**config.mk**
```make
export PLATFORM = ihp-sg13g2
export DESIGN_NAME = serial_addsub_flat
export DESIGN_NICKNAME = d
export VERILOG_FILES = /design/src/rtl/serial_addsub_if.sv /design/src/rtl/serial_addsub.sv /design/src/flat_wrapper.sv
export SDC_FILE = /design/constraint.sdc
export NUM_CORES = 1
export LEC_CHECK = 0
export ABC_AREA = 1
export BUFFER_PORTS_ARGS = -buffer_cell sg13g2_buf_4
export CAP_MARGIN = 20
export CORE_UTILIZATION = 35
export CTS_CLUSTER_SIZE = 6
export DETAILED_ROUTE_END_ITERATION = 16
export GPL_ROUTABILITY_DRIVEN = 0
export PLACE_DENSITY_LB_ADDON = 0.3
export SLEW_MARGIN = 25
export SYNTH_ARGS = -nofsm -noshare
export SYNTH_HDL_FRONTEND = slang
export SYNTH_SLANG_ARGS = --single-unit
```
**constraint.sdc**
```tcl
create_clock -name clk -period 1.45 [get_ports clk]
set_input_delay 0.145 -clock clk [delete_from_list [all_inputs] [get_ports clk]]
set_output_delay 0.145 -clock clk [all_outputs]
set_load 0.02 [all_outputs]
```
**src/rtl/serial_addsub_if.sv**
```systemverilog
// Operand/result bundle for serial_addsub: start/busy/done handshake plus data and flags.
// The master drives the request; the slave (the adder) drives status and results.
interface serial_addsub_if #(
  parameter int WIDTH = 8
);
  logic             start;
  logic             mode;
  logic [WIDTH-1:0] a;
  logic [WIDTH-1:0] b;
  logic             busy;
  logic             done;
  logic [WIDTH-1:0] result;
  logic             cout;
  logic             overflow;

  modport master (
    output start, mode, a, b,
    input  busy, done, result, cout, overflow
  );

  modport slave (
    input  start, mode, a, b,
    output busy, done, result, cout, overflow
  );
endinterface

```
**src/rtl/serial_addsub.sv**
```systemverilog
// Serial add/subtract unit. Operands are consumed LSB-first, BITS_PER_CYCLE bits per clock.
// Carry or borrow ripples through one slice per clock and is held in a register between slices.
//
// state | meaning
// IDLE  | waiting for start; outputs hold the last result
// RUN   | one slice processed per clock, N clocks total
// DONE  | one-cycle done pulse; start here chains straight into RUN
module serial_addsub #(
  parameter int WIDTH          = 8,
  parameter int BITS_PER_CYCLE = 1
) (
  input  logic           clk,
  input  logic           rst,
  serial_addsub_if.slave bus
);
  localparam int BPC = BITS_PER_CYCLE;
  localparam int N   = WIDTH / BPC;
  localparam int CW  = (N > 1) ? $clog2(N) : 1;
  localparam logic [CW-1:0] LAST = CW'(N - 1);

  typedef enum logic [1:0] {
    IDLE = 2'd0,
    RUN  = 2'd1,
    DONE = 2'd2
  } state_t;

  state_t           state_q, state_d;
  logic [CW-1:0]    cnt_q, cnt_d;
  logic             carry_q, carry_d;
  logic             mode_q, mode_d;
  logic [WIDTH-1:0] a_q, a_d;
  logic [WIDTH-1:0] b_q, b_d;
  logic [WIDTH-1:0] acc_q, acc_d;
  logic [WIDTH-1:0] result_q, result_d;
  logic             cout_q, cout_d;
  logic             ovf_q, ovf_d;

  logic [BPC-1:0]   slice_sum;
  logic             slice_cout;
  logic             slice_cmsb;
  logic [WIDTH-1:0] acc_next;
  logic             accept;

  // Ripple of one-bit cells; the same chain serves as carry (add) or borrow (subtract).
  always_comb begin : slice_chain
    logic [BPC:0] ch;
    ch        = '0;
    ch[0]     = carry_q;
    slice_sum = '0;
    for (int i = 0; i < BPC; i++) begin
      slice_sum[i] = a_q[i] ^ b_q[i] ^ ch[i];
      if (mode_q) ch[i+1] = (~a_q[i] & b_q[i]) | (~(a_q[i] ^ b_q[i]) & ch[i]);
      else        ch[i+1] = (a_q[i] & b_q[i]) | (ch[i] & (a_q[i] ^ b_q[i]));
    end
    slice_cout = ch[BPC];
    slice_cmsb = ch[BPC-1];
  end

  // New slice enters at the top so the word is aligned after N shifts.
  assign acc_next = (acc_q >> BPC) | (WIDTH'(slice_sum) << (WIDTH - BPC));
  assign accept   = bus.start && (state_q != RUN);

  always_comb begin
    state_d  = state_q;
    cnt_d    = cnt_q;
    carry_d  = carry_q;
    mode_d   = mode_q;
    a_d      = a_q;
    b_d      = b_q;
    acc_d    = acc_q;
    result_d = result_q;
    cout_d   = cout_q;
    ovf_d    = ovf_q;

    unique case (state_q)
      IDLE: state_d = bus.start ? RUN : IDLE;
      RUN: begin
        a_d     = a_q >> BPC;
        b_d     = b_q >> BPC;
        carry_d = slice_cout;
        acc_d   = acc_next;
        cnt_d   = cnt_q + CW'(1);
        if (cnt_q == LAST) begin
          state_d  = DONE;
          result_d = acc_next;
          cout_d   = slice_cout;
          ovf_d    = slice_cmsb ^ slice_cout;
        end
      end
      DONE:    state_d = bus.start ? RUN : IDLE;
      default: state_d = IDLE;
    endcase

    if (accept) begin
      a_d     = bus.a;
      b_d     = bus.b;
      mode_d  = bus.mode;
      carry_d = 1'b0;
      cnt_d   = '0;
    end
  end

  always_ff @(posedge clk) begin
    if (rst) begin
      state_q  <= IDLE;
      cnt_q    <= '0;
      carry_q  <= 1'b0;
      mode_q   <= 1'b0;
      a_q      <= '0;
      b_q      <= '0;
      acc_q    <= '0;
      result_q <= '0;
      cout_q   <= 1'b0;
      ovf_q    <= 1'b0;
    end else begin
      state_q  <= state_d;
      cnt_q    <= cnt_d;
      carry_q  <= carry_d;
      mode_q   <= mode_d;
      a_q      <= a_d;
      b_q      <= b_d;
      acc_q    <= acc_d;
      result_q <= result_d;
      cout_q   <= cout_d;
      ovf_q    <= ovf_d;
    end
  end

  assign bus.busy     = (state_q == RUN);
  assign bus.done     = (state_q == DONE);
  assign bus.result   = result_q;
  assign bus.cout     = cout_q;
  assign bus.overflow = ovf_q;
endmodule

```
**src/flat_wrapper.sv**
```systemverilog
// flat-port wrapper written by rule: the top's interface ports become plain ports
module serial_addsub_flat 
#(
  parameter int WIDTH          = 8,
  parameter int BITS_PER_CYCLE = 1
)
  (clk, rst, bus_start, bus_mode, bus_a, bus_b, bus_busy, bus_done, bus_result, bus_cout, bus_overflow);
  serial_addsub_if #(.WIDTH(WIDTH)) bus_i ();
  input  logic clk;
  input  logic rst;
  input wire logic [$bits(bus_i.start)-1:0] bus_start;
  input wire logic [$bits(bus_i.mode)-1:0] bus_mode;
  input wire logic [$bits(bus_i.a)-1:0] bus_a;
  input wire logic [$bits(bus_i.b)-1:0] bus_b;
  output wire logic [$bits(bus_i.busy)-1:0] bus_busy;
  output wire logic [$bits(bus_i.done)-1:0] bus_done;
  output wire logic [$bits(bus_i.result)-1:0] bus_result;
  output wire logic [$bits(bus_i.cout)-1:0] bus_cout;
  output wire logic [$bits(bus_i.overflow)-1:0] bus_overflow;
  assign bus_i.start = bus_start;
  assign bus_i.mode = bus_mode;
  assign bus_i.a = bus_a;
  assign bus_i.b = bus_b;
  assign bus_busy = bus_i.busy;
  assign bus_done = bus_i.done;
  assign bus_result = bus_i.result;
  assign bus_cout = bus_i.cout;
  assign bus_overflow = bus_i.overflow;
  serial_addsub #(.WIDTH(WIDTH), .BITS_PER_CYCLE(BITS_PER_CYCLE)) u_core (.clk(clk), .rst(rst), .bus(bus_i));
endmodule
```
==> Word level (Yosys, flattened, before mapping) <==
Cells that the tools add are included.
{ "totals": {"register_bits": 41, "inputBits": 20, "out_inout_bits": 12} }
{ "op_classes": {"mux": 8, "n_addsub": 1, "reduce_logical": 6, "n_eq_ne": 5, "n_bitwise": 12} }
{ "ops": {"columns": ["cell", "count"], "rows": [
  ["8-bit 2-to-1 mux", 4],
  ["7-bit by 8-bit OR with 8-bit output", 1],
  ["1-bit AND", 4],
  ["2-bit by 1-bit != test with 1-bit output (second input constant)", 2],
  ["2-bit case mux with 2 select lines", 1],
  ["2-bit OR reduction", 2],
  ["3-bit by 1-bit adder with 3-bit output (second input constant)", 1],
  ["3-bit equality test (second input constant)", 1],
  ["1-bit bitwise XOR", 3],
  ["2-bit by 1-bit equality test with 1-bit output (second input constant)", 1],
  ["2-bit equality test (second input constant)", 1],
  ["2-bit zero test", 1],
  ["1-bit 2-to-1 mux", 2],
  ["2-bit 2-to-1 mux", 1],
  ["1-bit NOT", 2],
  ["1-bit OR", 2],
  ["2-bit AND reduction", 1],
  ["2-bit nonzero test", 1],
  ["1-bit logical AND", 1]
]} }

==> Longest topological paths before layout <==
Gate-level depths: netlist of run 1.
{ "logic_depth": {"word_depth": 6, "mapped_depth": 7, "ltp_nobuf": 6} }

==> Least setup slack after synthesis of run 1 <==
OpenSTA, ideal clock, no wires.
{ "synth_path": {"kind": "flip-flop to flip-flop", "from": "register u_core.state_q[0]", "to": "register u_core.b_q[1]", "t_arrival_ns": 0.717, "path_buffers": 2, "slack_ns": 0.607, "stages_incl_launch_ff": 8, "cell_sequence": "dfrbpq_1 -> inv_4 -> nor2_2 -> nor2b_2 -> buf_8 -> buf_8 -> a22oi_1 -> a21oi_1"} }
{ "synth_between": {"elab_chain_cells": 3} }
{ "synth_rtl": {"columns": ["element", "line_no", "rtl"], "rows": [
  ["start: declaration", "serial_addsub.sv:27", "state_t state_q, state_d;"],
  ["start signal: assignment", "serial_addsub.sv:116", "state_q <= state_d;"],
  ["2-bit by 1-bit != test with 1-bit output", "serial_addsub.sv:61", "assign accept = bus.start && (state_q != RUN);"],
  ["1-bit logical AND", "serial_addsub.sv:61", null],
  ["8-bit 2-to-1 mux or 2-bit nonzero test (tied branches)", null, null],
  ["end signal: assignment", "serial_addsub.sv:110", "b_q <= '0;"],
  ["end signal: assignment", "serial_addsub.sv:121", "b_q <= b_d;"],
  ["end: declaration", "serial_addsub.sv:32", "logic [WIDTH-1:0] b_q, b_d;"]
]} }
Parallel ways exist; a longest one is shown, timed or not.
A chain may end at the register's enable or synchronous reset.

==> Final worst setup path of run 1 <==
{ "layout_path": {"from": "register u_core.state_q[0]", "to": "output port bus_busy"} }
{ "layout_between": {"elab_chain_cells": 1} }
{ "layout_rtl": {"columns": ["element", "line_no", "rtl"], "rows": [
  ["2-bit by 1-bit equality test with 1-bit output", "serial_addsub.sv:129", "assign bus.busy = (state_q == RUN);"],
  ["end: declaration", "flat_wrapper.sv:15", "output wire logic [$bits(bus_i.busy)-1:0] bus_busy;"]
]} }
Every way passes these cells.

==> flow_summary_export.csv, run 1 <==
group,metric,value,unit
die,die_w,133,um
critical_path,critical_path_class,"flop to output port",
power_and_ir_drop,peakVddDrop,6080,uV
cells_and_area,fin_area,4150,um^2
sta,drv_fanout,0,
power_and_ir_drop,p_total,2200,uW
sta,finalMaxSlewViolations,0,
critical_path,worstPathCellList,"inv_4 -> nor2_2 -> buf_1 -> buf_4",
cells_and_area,multi_input_area,1090,um^2
cells_and_area,fillCellCount,576,
grt,grt_pass1_wl,8.88,mm
sta,tightest_slew,0.184,ns
cells_and_area,mostFrequentLayoutCells,"buf_4, dfrbpq_1, tiehi",
cts,cts_max_level,3,
power_and_ir_drop,switching_share,16.0,%
outcome,outcome,"complete, no violations",
placed_design,portBuffers,31,
cts,post_cts_resized,0,
critical_path,timing.rr.start,"u_core.state_q[0]$_SDFFE_PP0P_",
critical_path,cp-end-kind,"output port",
min_path,min_to,"u_core.state_q[0]$_SDFFE_PP0P_",
cells_and_area,n_antenna_cell,0,
sta,finalClockSkew,0.00489,ns
die,core.rowCount,25,
cts,cts_sinks,40,
placed_design,dpl.hpwl,4.20,mm
power_and_ir_drop,leakage,0.328,uW
logic_synthesis,yosysWarningCount,1,
cts,clk_latency,0.23,ns
cts,root_buffer,"buf_4",
flow_run,drv_cap,0,
die,die_area,17600,um^2
sta,grt_setup_unrepaired,"no",
drt,metal2_length,2.92,mm
critical_path,crit_path_max_fanout,8,
drt,drt-vias-per-instance,5.17,
sta,tns,0,ns
grt,grt_use_total,4.65,%
critical_path,cp_num_buf_inv,3,
die,ioPinCount,32,
sta,finalHoldViolations,0,
drt,wl_per_cell,19.8,um
sta,setup_violations,0,
power_and_ir_drop,pwr_density_cell,530,nW/um^2
cells_and_area,drive_above_1_share,17.9,%
power_and_ir_drop,p_int,1850,uW
logic_synthesis,ys_types,22,
min_path,hold_depth,2,
critical_path,crit_cells,4,
logic_synthesis,syn_inst,191,
grt,antenna_found_initial,0,
cts,numCtsBuffers,9,
cells_and_area,area.growth.synth_to_final,24.3,%
grt,grt_max_degree,9,
drt,wirelength,5.44,mm
logic_synthesis,netlist_area,3340,um^2
min_path,hp-class,"input port to flop",
sta,fmax,0.900,GHz
drt,postRouteAntennaNets,0,
die,initial_core_util,36.4,%
critical_path,arrival,0.97,ns
die,tapCellCount,0,
logic_synthesis,ys_ff_latch,40,
cts,cts_tree,"done",
logic_synthesis,seq_area_frac_synth,58.7,%
sta,period_minus_slack,1.11,ns
critical_path,rrSetupSlack,0.42,ns
cells_and_area,regArea,1960,um^2
sta,slew_headroom,92.7,%
cts,cts_setup_buffers,0,
die,core,9160,um^2
drt,drt_first_pass_iters,4,
die,die_height,133,um
min_path,hp-start,"rst",
sta,finalCritPeriodShare,76.7,%
drt,dr_wl_metal3,2.48,mm
critical_path,crit_family,"buffers and inverters",
power_and_ir_drop,clkPwrFrac,21.2,%
critical_path,worstRegToRegCells,7,
critical_path,startpoint_type,"flop",
drt,dr_wl_metal4,41,um
cells_and_area,layout.nets,296,
placed_design,placed_area,4020,um^2
drt,num_vias,1416,
drt,drt_iter0_drc,48,
power_and_ir_drop,p_switching,352,uW
critical_path,cpPeakStageDelay,0.22,ns
cts,cts_hold_buf,0,
critical_path,critPathSlowestCell,"buf_1",
drt,remaining_drc_errors,0,
power_and_ir_drop,p_seq_share,71.6,%
grt,overflow,0,
grt,grt_pass1_vias,1491,
cts,cts.clk_slew.worst_paths,0.04,ns
critical_path,r2r-end,"u_core.acc_q[4]$_SDFFE_PP0P_",
critical_path,cp.required,1.31,ns
cts,cts_buffer_depth,2,
logic_synthesis,synth.avg_cell_area,17.5,um^2
power_and_ir_drop,p_comb_share,7.2,%
through the flow:
step           setup WS [ns]  utilization (%)  std cells  hold WS, ns
6_report               0.339             45.3        274       0.0724
5_1_grt                0.250             45.3        274       0.0586
4_1_cts                0.323             45.3        274       0.0658
3_5_place_dp           0.418             43.8        265        0.281
3_3_place_gp           0.451             43.8        265        0.278
2_1_floorplan          0.607                -        230        0.245
power groups by stage:
stage / registers [uW] / clock network [uW] / logic (uW)
4_1_cts: 1570 / 483 / 157
2_1_floorplan: 1590 / 0 / 116
5_1_grt: 1580 / 525 / 179
3_5_place_dp: 1590 / 0 / 157
6_report: 1570 / 466 / 158
3_3_place_gp: 1590 / 0 / 154
cells by family (layout without fill, tap and decap cells):
group                     Yosys count  count (layout)  share of synthesized area [%]
DFF                                40              40                           58.7
and+or+nand+nor                    50              50                           12.2
AOI/OAI and AO/OA                  66              66                           18.8
xor gates and xnor gates            4               4                           1.74
buffers and inverters              30              74                           8.27
other                               1              40                          0.218
synthesized netlist by cell type (all sizes together):
cell | number | area (um^2)
nor2 | 14 | 112
dfrbpq | 40 | 1960
inv | 20 | 122
tiehi | 1 | 7.26
nand3 | 4 | 36.3
o21ai | 18 | 163
nand2 | 23 | 174
nor3 | 3 | 27.2
xnor2 | 3 | 43.5
xor2 | 1 | 14.5
a22oi | 16 | 174
nor2b | 6 | 58.1
buf | 10 | 154
a21oi | 32 | 290
layout make-up:
cell class                 instances  area share (%)
tie                               40            7.00
inverter                          20            2.93
sequential                        40            47.2
multi-input combinational        120            26.4
timing repair buffer              45            13.3
clock buffer                       9            3.15
registers in the layout (all words and copies together), names as in the netlist:
name	flops
u_core.bus.result	8
u_core.state_q	2
u_core.bus.cout	1
u_core.carry_q	1
u_core.acc_q	7
u_core.mode_q	1
u_core.cnt_q	3
u_core.bus.overflow	1
u_core.a_q	8
u_core.b_q	8
worst reg2reg max path, delay by kind of cell, from the launching register on:
kind | cells | stage delay (ns)
AO/OA/AOI/OAI | 2 | 0.17
buffers and inverters | 4 | 0.42
flip-flops | 1 | 0.21
AND/OR/NAND/NOR | 1 | 0.12
worst max-delay path by stage:
stage / startpoint / to / slack [ns]
after floorplan: u_core.state_q[0]$_SDFFE_PP0P_ / u_core.b_q[1]$_SDFFE_PP0P_ / 0.61
after global placement: u_core.cnt_q[0]$_SDFFE_PP0P_ / u_core.bus.result[4]$_SDFFE_PP0P_ / 0.45
after detailed placement: u_core.state_q[0]$_SDFFE_PP0P_ / u_core.acc_q[4]$_SDFFE_PP0P_ / 0.42
after CTS: u_core.state_q[0]$_SDFFE_PP0P_ / bus_busy / 0.32
after global routing: u_core.state_q[0]$_SDFFE_PP0P_ / bus_busy / 0.25
final: u_core.state_q[0]$_SDFFE_PP0P_ / bus_busy / 0.34
routing by layer:
layer	global-route usage, %	vias up	part of all wire [%]
Metal5	0	-	0
Metal2	11.6	601	54
Metal1	-	803	-
Metal3	7.51	12	46
Metal4	0	0	0.75
Note: power is estimated with default switching activity, not from simulation.
==> inputs of run 2 (changes only) <==
==> constraint.sdc (replaced) <==
create_clock -name clk -period 1 [get_ports clk]
set_input_delay 0.1 -clock clk [delete_from_list [all_inputs] [get_ports clk]]
set_output_delay 0.1 -clock clk [all_outputs]
set_load 0.02 [all_outputs]
==> flow_summary_export.csv, run 2 (same netlist as run 1, synthesis figures left out) <==
group,metric,value,unit
outcome,outcome,"complete, no violations",
power_and_ir_drop,peakVddDrop,6700,uV
sta,tightest_slew,0.168,ns
die,die_w,133,um
critical_path,startpoint_type,"flop",
die,die_area,17600,um^2
sta,finalHoldViolations,0,
placed_design,dpl.hpwl,4.09,mm
placed_design,placed_cells,268,
critical_path,critical_path_class,"flop to flop",
cells_and_area,layout_commonest_cell,"buf_4",
grt,grt_pass1_wl,8.76,mm
sta,finalCritPeriodShare,93.6,%
cells_and_area,fillCellCount,567,
sta,period_minus_slack,0.936,ns
min_path,hp-class,"input port to flop",
cts,root_buffer,"buf_4",
drt,wl_per_cell,18.8,um
placed_design,portBuffers,31,
critical_path,arrival,1.04,ns
cells_and_area,n_antenna_cell,0,
flow_run,drv_cap,0,
critical_path,crit_path_max_fanout,4,
die,ioPinCount,32,
cells_and_area,layout.nets,305,
cells_and_area,layoutNonFillerInstCount,283,
sta,setup_violations,0,
cells_and_area,area.growth.synth_to_final,27.3,%
placed_design,placed_area,4050,um^2
grt,grt_use_total,4.56,%
cells_and_area,mostFrequentLayoutCells,"buf_4, dfrbpq_1, tiehi",
grt,grt_pass1_vias,1536,
grt,metal4_usage,0,%
grt,overflow,0,
sta,finalMaxSlewViolations,0,
die,die_height,133,um
cts,cts_buffer_depth,2,
cts,numCtsBuffers,9,
power_and_ir_drop,pwr_density_cell,750,nW/um^2
drt,drt_first_pass_iters,3,
grt,antenna_found_initial,0,
cells_and_area,fin_area,4250,um^2
cells_and_area,regArea,1960,um^2
die,initial_core_util,36.4,%
cells_and_area,drive_above_1_share,20.8,%
drt,wirelength,5.31,mm
die,core,9160,um^2
grt,grtUsagemetal2,11.2,%
grt,busiest_layer,"Metal2",
grt,use_metal3,7.47,%
cts,cts_sinks,40,
grt,grt_max_degree,9,
sta,grt_setup_unrepaired,"yes",
critical_path,cp-end-kind,"flop",
cells_and_area,final_util,46.4,%
sta,slew_headroom,93.3,%
drt,remaining_drc_errors,0,
cts,cts_max_level,3,
cts,clk_latency,0.23,ns
critical_path,cp.required,1.11,ns
cts,cts.clk_slew.worst_paths,0.04,ns
drt,postRouteAntennaNets,0,
sta,finalClockSkew,0.00333,ns
die,tapCellCount,0,
power_and_ir_drop,leakage,0.324,uW
drt,drt_iter0_drc,45,
drt,drt-vias-per-instance,5.09,
cells_and_area,multi_input_area,1090,um^2
sta,drv_fanout,0,
drt,num_vias,1440,
sta,fin_hold_ws,0.0290,ns
cts,cts_tree,"done",
die,core.rowCount,25,
sta,fmax,1.07,GHz
==> run 2: cell types whose count changed in the layout (fill, tap and decap cells not counted) <==
cell / previous run / this run
buf_2: 0 / 7
buf_4: 40 / 43
buf_1: 14 / 13
==> run 2: layout make-up <==
class	count	area share [%]
multi-input cells	120	25.8
clock buffers	9	3.08
flip-flops and latches	40	46.1
repair buffers	54	15.3
inverters	20	2.86
tie cells	40	6.83
==> run 2: power by group <==
part,switching (uW),internal (uW),total (uW)
Sequential,31.2,2250,2280
Clock,331,329,661
Combinational,134,111,245
==> run 2: worst paths after layout <==
path                                           from  slack, ns  depth (start not counted)                                 to
hold / removal                                  rst       0.03                          2     u_core.state_q[0]$_SDFFE_PP0P_
setup reg to reg     u_core.state_q[0]$_SDFFE_PP0P_       0.06                          7   u_core.bus.overflow$_SDFFE_PP0P_
setup / recovery     u_core.state_q[0]$_SDFFE_PP0P_       0.06                          7   u_core.bus.overflow$_SDFFE_PP0P_
hold reg to reg   u_core.bus.result[5]$_SDFFE_PP0P_       0.29                          2  u_core.bus.result[5]$_SDFFE_PP0P_
==> run 2: worst max-delay path, cell delays in order (launching register included) <==
cell and delay (ns):
dfrbpq_1 0.21, inv_4 0.04, nor2_2 0.09, buf_2 0.13, nand2_2 0.07, buf_1 0.11, a21oi_1 0.08, nor2b_1 0.10
==> run 2: layer usage <==
metal	vias up	wire length, um
Metal1	818	-
Metal2	607	2840
Metal3	15	2420
Metal4	0	49
Metal5	-	0
==> run 2: what timing repair did <==
action                                  in CTS  in global routing
setup buffers                                3                  3
hold buffers                                 0                  0
pin swaps                                    1                  1
gates resized for setup                      1                  4
endpoints found under the setup margin       1                 24
==> run 2: through the flow <==
stage | TNS [ns] | power [uW] | setup WS [ns]
2_1_floorplan | 0 | 2470 | 0.157
5_1_grt | -0.0202 | 3320 | -0.00769
4_1_cts | 0 | 3210 | 0.0441
3_5_place_dp | 0 | 2540 | 0.0356
6_report | 0 | 3190 | 0.0642
3_3_place_gp | 0 | 2530 | 0.0605
